==> config.mk <==
export PLATFORM = ihp-sg13g2
export DESIGN_NAME = pio_cmd_bridge
export DESIGN_NICKNAME = d
export VERILOG_FILES = /design/src/rtl/pio_pkg.sv /design/src/rtl/pio_cmd_bridge.sv
export SDC_FILE = /design/constraint.sdc
export NUM_CORES = 1
export LEC_CHECK = 0
export BUFFER_PORTS_ARGS = -buffer_cell sg13g2_buf_2
export CAP_MARGIN = 30
export CORE_MARGIN = 18
export CORE_UTILIZATION = 62
export CTS_CLUSTER_SIZE = 5
export DETAILED_ROUTE_END_ITERATION = 10
export PLACE_DENSITY = 0.88
export SLEW_MARGIN = 20
export SYNTH_ARGS = -nofsm -noshare
export SYNTH_HDL_FRONTEND = slang
export SYNTH_SLANG_ARGS = --single-unit
export TNS_END_PERCENT = 20
==> constraint.sdc <==
create_clock -name clk -period 2.3 [get_ports clk]
set_input_delay 0.23 -clock clk [delete_from_list [all_inputs] [get_ports clk]]
set_output_delay 0.23 -clock clk [all_outputs]
set_load 0.05 [all_outputs]
==> src/rtl/pio_pkg.sv <==
// Shared definitions for the pio control-port command bridge: action codes,
// header layout and the parser state encoding.
package pio_pkg;

  localparam logic [3:0] ACT_INSTR   = 4'd1;
  localparam logic [3:0] ACT_PEND    = 4'd2;
  localparam logic [3:0] ACT_PULL    = 4'd3;
  localparam logic [3:0] ACT_PUSH    = 4'd4;
  localparam logic [3:0] ACT_PINS    = 4'd5;
  localparam logic [3:0] ACT_EN      = 4'd6;
  localparam logic [3:0] ACT_DIV     = 4'd7;
  localparam logic [3:0] ACT_SIDESET = 4'd8;
  localparam logic [3:0] ACT_IMM     = 4'd9;

  localparam int HDR_MARKER = 7;

  typedef enum logic [2:0] {
    ST_HDR, ST_IDX, ST_DAT, ST_ISSUE, ST_WAIT, ST_RESP
  } bridge_state_e;

  function automatic logic is_valid_action(input logic [3:0] a);
    return (a != 4'd0) && (a <= ACT_IMM);
  endfunction

  function automatic logic [7:0] byte_of(input logic [31:0] w, input logic [1:0] i);
    return w[8*i +: 8];
  endfunction

endpackage

==> src/rtl/pio_cmd_bridge.sv <==
// Host byte-stream to pio control-port bridge: parses 6-byte command packets
// into single-cycle strobes and returns dout as 4 bytes after pull commands.
module pio_cmd_bridge
  import pio_pkg::*;
#(
  parameter int TIMEOUT_CYCLES = 1000000,
  parameter int RESP_DELAY     = 2
) (
  input  logic        clk,
  input  logic        reset,
  input  logic [7:0]  rx_data,
  input  logic        rx_valid,
  output logic        rx_ready,
  output logic [7:0]  tx_data,
  output logic        tx_valid,
  input  logic        tx_ready,
  output logic [3:0]  action,
  output logic [4:0]  index,
  output logic [1:0]  mindex,
  output logic [31:0] din,
  input  logic [31:0] dout
);

  localparam int TW = (TIMEOUT_CYCLES > 1) ? $clog2(TIMEOUT_CYCLES) : 1;
  localparam int DW = (RESP_DELAY > 1) ? $clog2(RESP_DELAY) : 1;
  localparam logic [TW-1:0] T_LAST = TW'(TIMEOUT_CYCLES - 1);
  localparam logic [DW-1:0] D_LAST = DW'(RESP_DELAY - 1);

  bridge_state_e state;
  logic [1:0]    cnt;
  logic [TW-1:0] tcnt;
  logic [DW-1:0] wcnt;
  logic [3:0]    act_sh;
  logic [1:0]    mindex_sh;
  logic [4:0]    index_sh;
  logic [23:0]   din_sh;
  logic [31:0]   resp;
  logic          rx_xfer;
  logic          timeout;

  assign rx_xfer = rx_valid & rx_ready;
  assign timeout = (tcnt == T_LAST);

  always_ff @(posedge clk) begin
    if (reset) begin
      state     <= ST_HDR;
      cnt       <= '0;
      tcnt      <= '0;
      wcnt      <= '0;
      act_sh    <= '0;
      mindex_sh <= '0;
      index_sh  <= '0;
      din_sh    <= '0;
      resp      <= '0;
      rx_ready  <= 1'b0;
      tx_data   <= '0;
      tx_valid  <= 1'b0;
      action    <= '0;
      index     <= '0;
      mindex    <= '0;
      din       <= '0;
    end else begin
      action <= '0;
      if (rx_xfer || state == ST_HDR)
        tcnt <= '0;
      else if (state == ST_IDX || state == ST_DAT)
        tcnt <= tcnt + 1'b1;

      case (state)
        ST_HDR: begin
          rx_ready <= 1'b1;
          if (rx_xfer && rx_data[HDR_MARKER] && is_valid_action(rx_data[3:0])) begin
            act_sh    <= rx_data[3:0];
            mindex_sh <= rx_data[5:4];
            state     <= ST_IDX;
          end
        end
        ST_IDX: begin
          if (rx_xfer) begin
            index_sh <= rx_data[4:0];
            cnt      <= '0;
            state    <= ST_DAT;
          end else if (timeout) begin
            state <= ST_HDR;
          end
        end
        ST_DAT: begin
          if (rx_xfer) begin
            cnt <= cnt + 2'd1;
            case (cnt)
              2'd0: din_sh[7:0]   <= rx_data;
              2'd1: din_sh[15:8]  <= rx_data;
              2'd2: din_sh[23:16] <= rx_data;
              default: begin
                // strobe lands in the ISSUE cycle, so load outputs on entry
                action   <= act_sh;
                index    <= index_sh;
                mindex   <= mindex_sh;
                din      <= {rx_data, din_sh};
                rx_ready <= 1'b0;
                state    <= ST_ISSUE;
              end
            endcase
          end else if (timeout) begin
            state <= ST_HDR;
          end
        end
        ST_ISSUE: begin
          wcnt <= '0;
          if (act_sh == ACT_PULL) begin
            state <= ST_WAIT;
          end else begin
            rx_ready <= 1'b1;
            state    <= ST_HDR;
          end
        end
        ST_WAIT: begin
          if (wcnt == D_LAST) begin
            resp     <= dout;
            tx_data  <= dout[7:0];
            tx_valid <= 1'b1;
            cnt      <= '0;
            state    <= ST_RESP;
          end else begin
            wcnt <= wcnt + 1'b1;
          end
        end
        ST_RESP: begin
          if (tx_ready) begin
            if (cnt == 2'd3) begin
              tx_valid <= 1'b0;
              rx_ready <= 1'b1;
              state    <= ST_HDR;
            end else begin
              cnt     <= cnt + 2'd1;
              tx_data <= byte_of(resp, cnt + 2'd1);
            end
          end
        end
        default: state <= ST_HDR;
      endcase
    end
  end

endmodule

==> results of run 1 <==
## registers in the layout (all words and copies together) (netlist names), 2 cells and up
register and count:
din 32, din_sh 24, index_sh 5, index 5, mindex_sh 2, mindex 2
state 3, act_sh 4, cnt 2, tcnt 20, action 4, resp 32
tx_data 8
## critical path: stages (launching register included)
cell	delay, ps
dfrbpq_1	230
buf_1	170
nand2b_2	190
nor4_1	260
nand2b_1	390
mux2_1	230
and2_1	90
## layout make-up
type	instances	area [µm²]
Sequential cell	146	7152
Tie cell	146	1060
Timing Repair Buffer	153	1285
Clock inverter	14	76.20
Clock buffer	49	1504
Multi-Input combinational cell	498	4741
Fill cell	767	3948
Inverter	7	38.10
## logic make-up (layout without fill, tap and decap cells)
kind of cell | Yosys count | in the layout | synth area share (%)
AND/OR/NAND/NOR | 317 | 317 | 20.96
flip-flops | 146 | 146 | 57.26
AO/OA/AOI/OAI | 142 | 142 | 10.55
buffers and inverters | 63 | 223 | 4.721
multiplexers | 22 | 22 | 4.474
XOR/XNOR | 17 | 17 | 1.976
other | 1 | 146 | 0.05811
## final timing paths
kind | startpoint | end | slack [ps] | cells past startpoint
setup / recovery | state[2] | din_sh[6] | 630 | 6
hold reg to reg | act_sh[0] | action[0] | 280 | 1
setup reg to reg | state[2] | din_sh[6] | 630 | 6
hold / removal | dout[27] | resp[27] | 40 | 3
## layout by cell type (no fill, tap or decap), types with 5 or more instances in the layout
| master | instances |
|---|---|
| o21ai_1 | 21 |
| buf_2 | 96 |
| nor2_1 | 25 |
| a21oi_1 | 113 |
| and2_1 | 22 |
| nor4_1 | 6 |
| nand2_1 | 188 |
| tiehi | 146 |
| buf_8 | 33 |
| xor2_1 | 10 |
| nand2b_1 | 13 |
| nor2b_1 | 12 |
| or3_1 | 5 |
| inv_1 | 21 |
| nand3_1 | 20 |
| xnor2_1 | 7 |
| mux4_1 | 8 |
| dfrbpq_1 | 146 |
| buf_1 | 57 |
| nand4_1 | 8 |
| mux2_1 | 14 |
| buf_16 | 16 |
## through the flow
step | worst slack (ps) | hold WS, ps | cell area [µm²] | util [%] | cells
floorplan | 993.7 | 265.1 | 13540 | - | 853
global placement | 706.4 | 279.3 | 14280 | 72.08 | 950
detailed placement | 667.7 | 281.8 | 14280 | 72.08 | 950
CTS | 653.8 | 21.02 | 15860 | 80.06 | 1013
global route | 507.7 | 22.87 | 15860 | 80.06 | 1013
finish | 625.0 | 36.09 | 15860 | 80.06 | 1013
## power by group
group	total, mW	switching [mW]	internal [mW]
sequential	3.45	0.00355	3.45
combinational	0.126	0.0896	0.0365
clock	2.98	0.901	2.08
## routing by layer
layer	GRT usage [%]	vias up	routed length [µm]
Metal5	0	-	0
Metal4	0.05727	0	783
Metal3	14.49	125	9569
Metal2	28.30	2513	13350
Metal1	-	2954	-
==> metrics.md, run 1 <==
| Metric | Value |
|---|---|
| Hold_buf cts | `0` |
| Largest net degree at the start of global routing | `17` |
| Number of max-cap violations | `0` |
| Root Driver | `buf_8` |
| Critical Path RT | `around 2600 ps` |
| Share of layout cells above drive strength 1 | `about 15%` |
| # H-tree levels | `5` |
| Failing checks | `max-fanout violations` |
| Vias | `around 5.6k` |
| Overall Power | `approximately 6.6 mW` |
| Global route overflow | `0` |
| Worst Path Max Fanout | `8` |
| Vias in the first global route | `slightly below 6k` |
| Seq cells post-synth | `about 150` |
| Final Cycle Share | `approximately 73%` |
| Setup-failing EPs final | `0` |
| Top-count cell post-synth | `nand2_1` |
| FP Rows | `37` |
| Gp weighted congestion | `0.5170` |
| RSZ-0062 raised after global routing | `no` |
| Cts bufs inserted | `49` |
| CP startpoint kind | `flip-flop` |
| Num Clock Sinks | `around 150` |
| Post-synthesis average cell area | `17.64 µm²` |
| Slew Viols, Final | `0` |
| Top cells by area in the synthesized netlist | `dfrbpq_1, nand2_1, a21oi_1` |
| Die Y | `between 150 and 200 µm` |
| CTS tree | `done` |
| Crit path time final | `1675 ps` |
| Netlist cell types | `34` |
| Synthesis-to-layout area growth | `26.95%` |
| Clock latency on the worst-skew pair | `around 370 ps` |
| Tightest Hold Check Type | `input port to flip-flop` |
| Post-synth top area cell | `dfrbpq_1` |
| Peak supply drop | `around 6500 µV` |
| DRT iter0 DRCs | `about 260` |
| Synth Flop Type | `dfrbpq_1` |
| Final clock skew | `12.18 ps` |
| Routed WL | `23.71 mm` |
| Ant diodes | `0` |
| Status | `finished with violations` |
| Total track usage | `slightly above 10%` |
| Cell Area, Synth | `approximately 12000 µm²` |
| Starting density of the core | `between 60% and 70%` |
| Post-synthesis sequential area ratio | `approximately 57%` |
| Final ANT Viol Nets | `0` |
| Die Span X | `around 180 µm` |
| Max Buffers Root-to-Sink | `3` |
| Clk slew on worst S/H paths | `roughly 30 ps` |
| Core area | `~20000 µm²` |
| First-pass GRT wire length | `around 38 mm` |
| Ys Warns | `1` |
| PD cells | `just over 400 nW/µm²` |
| DRC viols | `0` |
| Layout Nets | `between 1k and 1.5k` |
| Worst slew margin | `between 80% and 90%` |
| Cells after Synth | `~710` |
| Post-DP HPWL | `16.73 mm` |
| Slew @ Worst Pin | `approximately 400 ps` |
| Synth top cells by count | `nand2_1, dfrbpq_1, a21oi_1, buf_1, nor2_1` |
| Crit path arrival time | `1930 ps` |
| # resized after CTS | `0` |
| Setup CP Type | `flip-flop to flip-flop` |
| Vias/cell | `approximately 5.5` |
| Setup crit end kind | `flip-flop` |
| Max Clock Freq | `about 0.6 GHz` |
| Share of the synthesized area in the top cell type | `57.26%` |
| # port buffers | `96` |
| Drt pass-1 iters | `4` |
| Die area | `~32000 µm²` |
| Initial antenna violation count | `0` |
| Setup TNS | `0 ps` |
| Max-fanout violation count | `1` |
| Setup Buffers After CTS | `0` |
| I/O pins | `97` |
| Leakage Power | `roughly 350 nW` |
| Final Hold Fails | `0` |
| Tap cells | `0` |
| Mean routed wirelength per cell | `~23 µm` |
(Power assumes the default switching activity.)
==> run 2, diff against run 1 <==
--- a/config.mk
+++ b/config.mk
@@ -8,10 +8,10 @@
 export BUFFER_PORTS_ARGS = -buffer_cell sg13g2_buf_2
 export CAP_MARGIN = 30
 export CORE_MARGIN = 18
-export CORE_UTILIZATION = 62
+export CORE_UTILIZATION = 57
 export CTS_CLUSTER_SIZE = 5
 export DETAILED_ROUTE_END_ITERATION = 10
-export PLACE_DENSITY = 0.88
+export PLACE_DENSITY = 0.81
 export SLEW_MARGIN = 20
 export SYNTH_ARGS = -nofsm -noshare
 export SYNTH_HDL_FRONTEND = slang
==> constraint.sdc (replaced) <==
create_clock -name clk -period 1.62 [get_ports clk]
set_input_delay 0.162 -clock clk [delete_from_list [all_inputs] [get_ports clk]]
set_output_delay 0.162 -clock clk [all_outputs]
set_load 0.05 [all_outputs]
==> run 2 against run 1 <==
Effect of this change: the run still ends with max-fanout violations unresolved; clock power is 41% higher; sequential share of layout area is 1.7 points lower; first-iteration DRC count is 5.5% lower; sequential cell count stayed put; register-to-register slack worse by 430 ps; largest power group unchanged; utilization is 2.2 points lower; die area is 7.0% higher; critical endpoint is now tx_data[5]; largest cell class unchanged; critical path type unchanged; clock skew is 8.7 ps lower; highest routed layer is now Metal5.
==> metrics.md, run 2 (synthesis gave the netlist of run 1 again) <==
| Metric | Value |
|---|---|
| PD cells | `between 500 and 600 nW/µm²` |
| Largest registers | `din: 32 flops, resp: 32 flops, din_sh: 24 flops` |
| Tap cells | `0` |
| Worst slew margin | `about 83%` |
| Crit path time final | `between 1000 and 1500 ps` |
| Share of layout cells above drive strength 1 | `15.36%` |
| Placed inst area | `roughly 14000 µm²` |
| Max Clock Freq | `between 0.7 and 0.8 GHz` |
| Root Driver | `buf_8` |
| Crit path arrival time | `~1700 ps` |
| Commonest non-fill, non-tap cells in the layout | `nand2_1, dfrbpq_1, tiehi` |
| Gp weighted congestion | `around 0.52` |
| Worst Path Max Fanout | `8` |
| Tightest Hold Check Type | `input port to flip-flop` |
| Slew Viols, Final | `0` |
| Largest net degree at the start of global routing | `17` |
| Clock latency on the worst-skew pair | `around 360 ps` |
| Final clock skew | `~3.5 ps` |
| Layout Nets | `1087` |
| Num Clock Sinks | `146` |
| # H-tree levels | `5` |
| Max-fanout violation count | `1` |
| Setup-failing EPs final | `0` |
| Initial antenna violation count | `0` |
| Max Buffers Root-to-Sink | `3` |
| CTS tree | `done` |
| Setup TNS | `0 ps` |
| Leakage Power | `~400 nW` |
| Core Util, Final | `between 70% and 80%` |
| # port buffers | `96` |
| Slew @ Worst Pin | `427.3 ps` |
| DRT iter0 DRCs | `242` |
| Layout Cell Area excl Fill | `~16000 µm²` |
| FP Rows | `38` |
| Final Hold Fails | `0` |
| Number of max-cap violations | `0` |
| Commonest non-fill, non-tap cell in the layout | `nand2_1` |
| Core area | `21170 µm²` |
| CP startpoint kind | `flip-flop` |
| First-pass GRT wire length | `~38 mm` |
| Final Cycle Share | `between 80% and 90%` |
| Drt pass-1 iters | `5` |
| Final ANT Viol Nets | `0` |
| Starting density of the core | `between 50% and 60%` |
| Die Y | `approximately 180 µm` |
| Routed WL | `about 23 mm` |
| Failing checks | `max-fanout violations` |
| Synthesis-to-layout area growth | `32.03%` |
| Vias | `5690` |
| Setup CP Type | `flip-flop to flip-flop` |
| Die area | `33870 µm²` |
| Mean routed wirelength per cell | `22.20 µm` |
| Cts bufs inserted | `49` |
| Status | `finished with violations` |
| Setup crit end kind | `flip-flop` |
| Post-DP HPWL | `16.61 mm` |
| Vias/cell | `roughly 5.4` |
| Die Span X | `184.0 µm` |
| Vias in the first global route | `between 5k and 6k` |
| I/O pins | `between 90 and 100` |
| DRC viols | `0` |
| Ant diodes | `0` |
| Clk slew on worst S/H paths | `~30 ps` |
| Total track usage | `9.483%` |
| Peak supply drop | `6912 µV` |
| RSZ-0062 raised after global routing | `no` |
| Critical Path RT | `1860 ps` |
| Global route overflow | `0` |
==> run 2: cell types whose count changed in the layout (fill, tap and decap cells not counted) <==
cell | previous run | this run
dlygate4sd3_1 | 0 | 32
buf_1 | 57 | 61
buf_2 | 96 | 100
buf_8 | 33 | 35
==> run 2: critical path: stages (launching register included) <==
cell and delay, ps:
dfrbpq_1 280, buf_2 160, buf_1 150, nand2_1 70, o21ai_1 120, and2_1 180, buf_1 180, o21ai_1 90
a21oi_1 60
==> run 2: timing repair <==
| item | 4_1_cts | 5_1_grt |
|---|---|---|
| gates resized for setup | 0 | 0 |
| endpoints found under the hold margin | 32 | 0 |
| setup buffers | 0 | 0 |
| hold buffers | 32 | 0 |
==> run 2: report_power, final <==
group | internal [mW] | switching [mW] | total [mW]
clock | 2.95 | 1.25 | 4.20
combinational | 0.0942 | 0.133 | 0.227
sequential | 4.89 | 0.00564 | 4.90
total | 7.94 | 1.39 | 9.33
==> run 2: path summary, 6_finish.rpt <==
path / from / to / slack (ps) / depth (start not counted)
setup / recovery: state[0] / tx_data[5] / 200 / 8
hold / removal: rx_data[6] / din[30] / 20 / 3
setup reg to reg: state[0] / tx_data[5] / 200 / 8
hold reg to reg: act_sh[1] / action[1] / 280 / 1
==> run 2: metrics by stage <==
step | hold slack (ps) | std cells | setup WS [ps] | power [mW]
3_3_place_gp | 284.1 | 960 | 235.6 | 5.107
4_1_cts | 1.055 | 1055 | 200.7 | 9.347
3_5_place_dp | 280.4 | 960 | 230.6 | 5.108
2_1_floorplan | 265.1 | 853 | 313.7 | 5.040
5_1_grt | 14.72 | 1055 | 96.43 | 9.557
6_report | 22.74 | 1055 | 198.2 | 9.325
==> run 2: area by class of cell <==
cell class	count	area (µm²)
Sequential cell	146	7152
Multi-Input combinational cell	498	4741
Fill cell	854	4676
Timing Repair Buffer	195	1920
Clock buffer	49	1504
Tie cell	146	1060
Clock inverter	14	76.20
Inverter	7	38.10
==> run 2: metal layers <==
layer   wire [µm]  track usage [%]  vias to the layer above
Metal5         25                0                        -
Metal4        799           0.2124                        4
Metal3       9488            13.49                      118
Metal2      13110            25.65                     2533
Metal1          -                -                     3035
==> run 3, diff against run 2 <==
--- a/config.mk
+++ b/config.mk
@@ -7,7 +7,6 @@
 export LEC_CHECK = 0
 export BUFFER_PORTS_ARGS = -buffer_cell sg13g2_buf_2
 export CAP_MARGIN = 30
-export CORE_MARGIN = 18
 export CORE_UTILIZATION = 57
 export CTS_CLUSTER_SIZE = 5
 export DETAILED_ROUTE_END_ITERATION = 10
==> run 3 against run 2 <==
Effect of this change: the flow still finishes with violations (max-fanout violations); register-to-register slack about the same; combinational power about the same; cell area unchanged; sequential power about the same; utilization unchanged; cell count about the same; clock-buffer cell count unchanged; die area down 1.1%; total power up 0.32%; clock power about the same; sequential cell count unchanged; first-iteration DRC count up 38%.
==> metrics.md, run 3 (synthesis gave the netlist of run 1 again) <==
| Metric | Value |
|---|---|
| Min-delay src | `rx_data[6]` |
| Crit path arrival time | `between 1500 and 2000 ps` |
| Mean routed wirelength per cell | `22.80 µm` |
| Storage cell area | `just over 7000 µm²` |
| CP startpoint kind | `flip-flop` |
| Vias | `5756` |
| Cts bufs inserted | `approximately 50` |
| Die Y | `approximately 180 µm` |
| Synthesis-to-layout area growth | `32.03%` |
| Share of layout cells above drive strength 1 | `between 15 and 20%` |
| DRC viols | `0` |
| Gp weighted congestion | `0.5202` |
| Hold slack | `around 23 ps` |
| Setup-failing EPs final | `0` |
| Core area | `~21000 µm²` |
| Initial antenna violation count | `0` |
| Metal3 Wirelength | `between 9 and 10 mm` |
| Final ANT Viol Nets | `0` |
| Tightest Hold Check Type | `input port to flip-flop` |
| Final Cycle Share | `between 80% and 90%` |
| R2R depth | `5` |
| Metal2 wire length | `around 13 mm` |
| Hold path depth | `3` |
| Worst Path Max Fanout | `7` |
| Final Hold Fails | `0` |
| Vias/cell | `between 5 and 6` |
| Root Driver | `buf_8` |
| Setup crit end kind | `flip-flop` |
| First-pass GRT wire length | `between 30 and 40 mm` |
| Num Clock Sinks | `roughly 150` |
| Placed inst area | `14370 µm²` |
| Failing checks | `max-fanout violations` |
| Hold Path End | `din_sh[14]` |
| Max Clock Freq | `between 0.7 and 0.8 GHz` |
| Tap cells | `0` |
| Commonest non-fill, non-tap cell in the layout | `nand2_1` |
| Worst r2r dst | `tcnt[18]` |
| Largest registers | `din: 32 flops, resp: 32 flops, din_sh: 24 flops` |
| I/O pins | `97` |
| Layout Nets | `about 1.1k` |
| Max Buffers Root-to-Sink | `3` |
| Worst slew margin | `84.56%` |
| Largest net degree at the start of global routing | `17` |
| Peak supply drop | `about 6700 µV` |
| Metal4 WL | `about 1000 µm` |
| RSZ-0062 raised after global routing | `no` |
| PD cells | `about 570 nW/µm²` |
| Crit path time final | `~1400 ps` |
| Routed WL | `between 20 and 25 mm` |
| # H-tree levels | `5` |
| Setup ws final | `between 200 and 250 ps` |
| R2R Path Start | `state[0]` |
| Number of max-cap violations | `0` |
| Leakage Power | `between 400 and 500 nW` |
| R2r setup slk | `about 200 ps` |
| Footprint of the multi-input gates | `roughly 4700 µm²` |
| Slew Viols, Final | `0` |
| Post-Place Worst Slack | `265.5 ps` |
| Setup CP Type | `flip-flop to flip-flop` |
| Setup TNS | `0 ps` |
| Global route overflow | `0` |
| # port buffers | `between 90 and 100` |
| Fillers | `roughly 850` |
| Total track usage | `around a tenth` |
| Setup Buffers After CTS | `0` |
| Final clock skew | `between 4 and 5 ps` |
| Critical Path RT | `roughly 1900 ps` |
| Max-fanout violation count | `1` |
| Status | `finished with violations` |
| CTS tree | `done` |
| Clk slew on worst S/H paths | `~30 ps` |
| Die Span X | `183.0 µm` |
| Drt pass-1 iters | `4` |
| Post-DP HPWL | `roughly 17 mm` |
| Slew @ Worst Pin | `between 300 and 400 ps` |
| Layout Cell Area excl Fill | `about 16000 µm²` |
| FP Rows | `38` |
| Ant diodes | `0` |
| DRT iter0 DRCs | `about 340` |
| Clock latency on the worst-skew pair | `around 360 ps` |
| Starting density of the core | `59.01%` |
| Vias in the first global route | `slightly below 6k` |
| Die area | `approximately 34000 µm²` |
| Commonest non-fill, non-tap cells in the layout | `nand2_1, dfrbpq_1, tiehi` |
[run 3: where the power goes]
part / internal, mW / switching [mW] / total, mW
registers: 4.89 / 0.00508 / 4.90
logic: 0.0948 / 0.134 / 0.229
clock network: 2.95 / 1.28 / 4.23
[run 3: routing by layer]
| layer | GRT usage (%) | part of all wire, % |
|---|---|---|
| Metal2 | 26.20 | 55 |
| Metal3 | 14.09 | 41 |
| Metal4 | 0.1741 | 4.1 |
| Metal5 | 0 | 0.0042 |
[run 3: final cells by class]
class,count,area share (%)
Clock buffer,49,9.121
Tie cell,146,6.425
Multi-Input combinational cell,498,28.75
Sequential cell,146,43.37
Timing Repair Buffer,196,11.64
Clock inverter,14,0.4621
Inverter,7,0.2310
[run 3: worst max-delay path by stage]
stage | start | to | slack (ps) | cells past startpoint
2_1_floorplan | rx_ready | din_sh[0] | 310 | 7
3_3_place_gp | state[0] | tcnt[19] | 300 | 5
3_5_place_dp | state[0] | tcnt[19] | 270 | 5
4_1_cts | state[0] | tcnt[19] | 230 | 5
5_1_grt | state[1] | tx_data[3] | 100 | 7
6_report | state[0] | tcnt[18] | 200 | 5
[run 3: timing repair]
action                                 4_1_cts  5_1_grt
hold buffers                                33        0
resized for setup                            0        0
endpoints found under the hold margin       34        0
setup endpoints to repair                    0        0
[run 3: critical path, stage by stage, from the launching register on]
cell and delay [ps]:
dfrbpq_1 250, xnor2_1 190, nor3_2 240, nand4_1 320
or3_1 220, a21oi_2 70
[run 3: through the flow]
stage	utilization, %	instances	total power, mW
after floorplan	-	853	5.040
after global placement	67.90	960	5.104
after detailed placement	67.90	960	5.106
after CTS	77.91	1056	9.372
after global routing	77.91	1056	9.592
final	77.91	1056	9.355
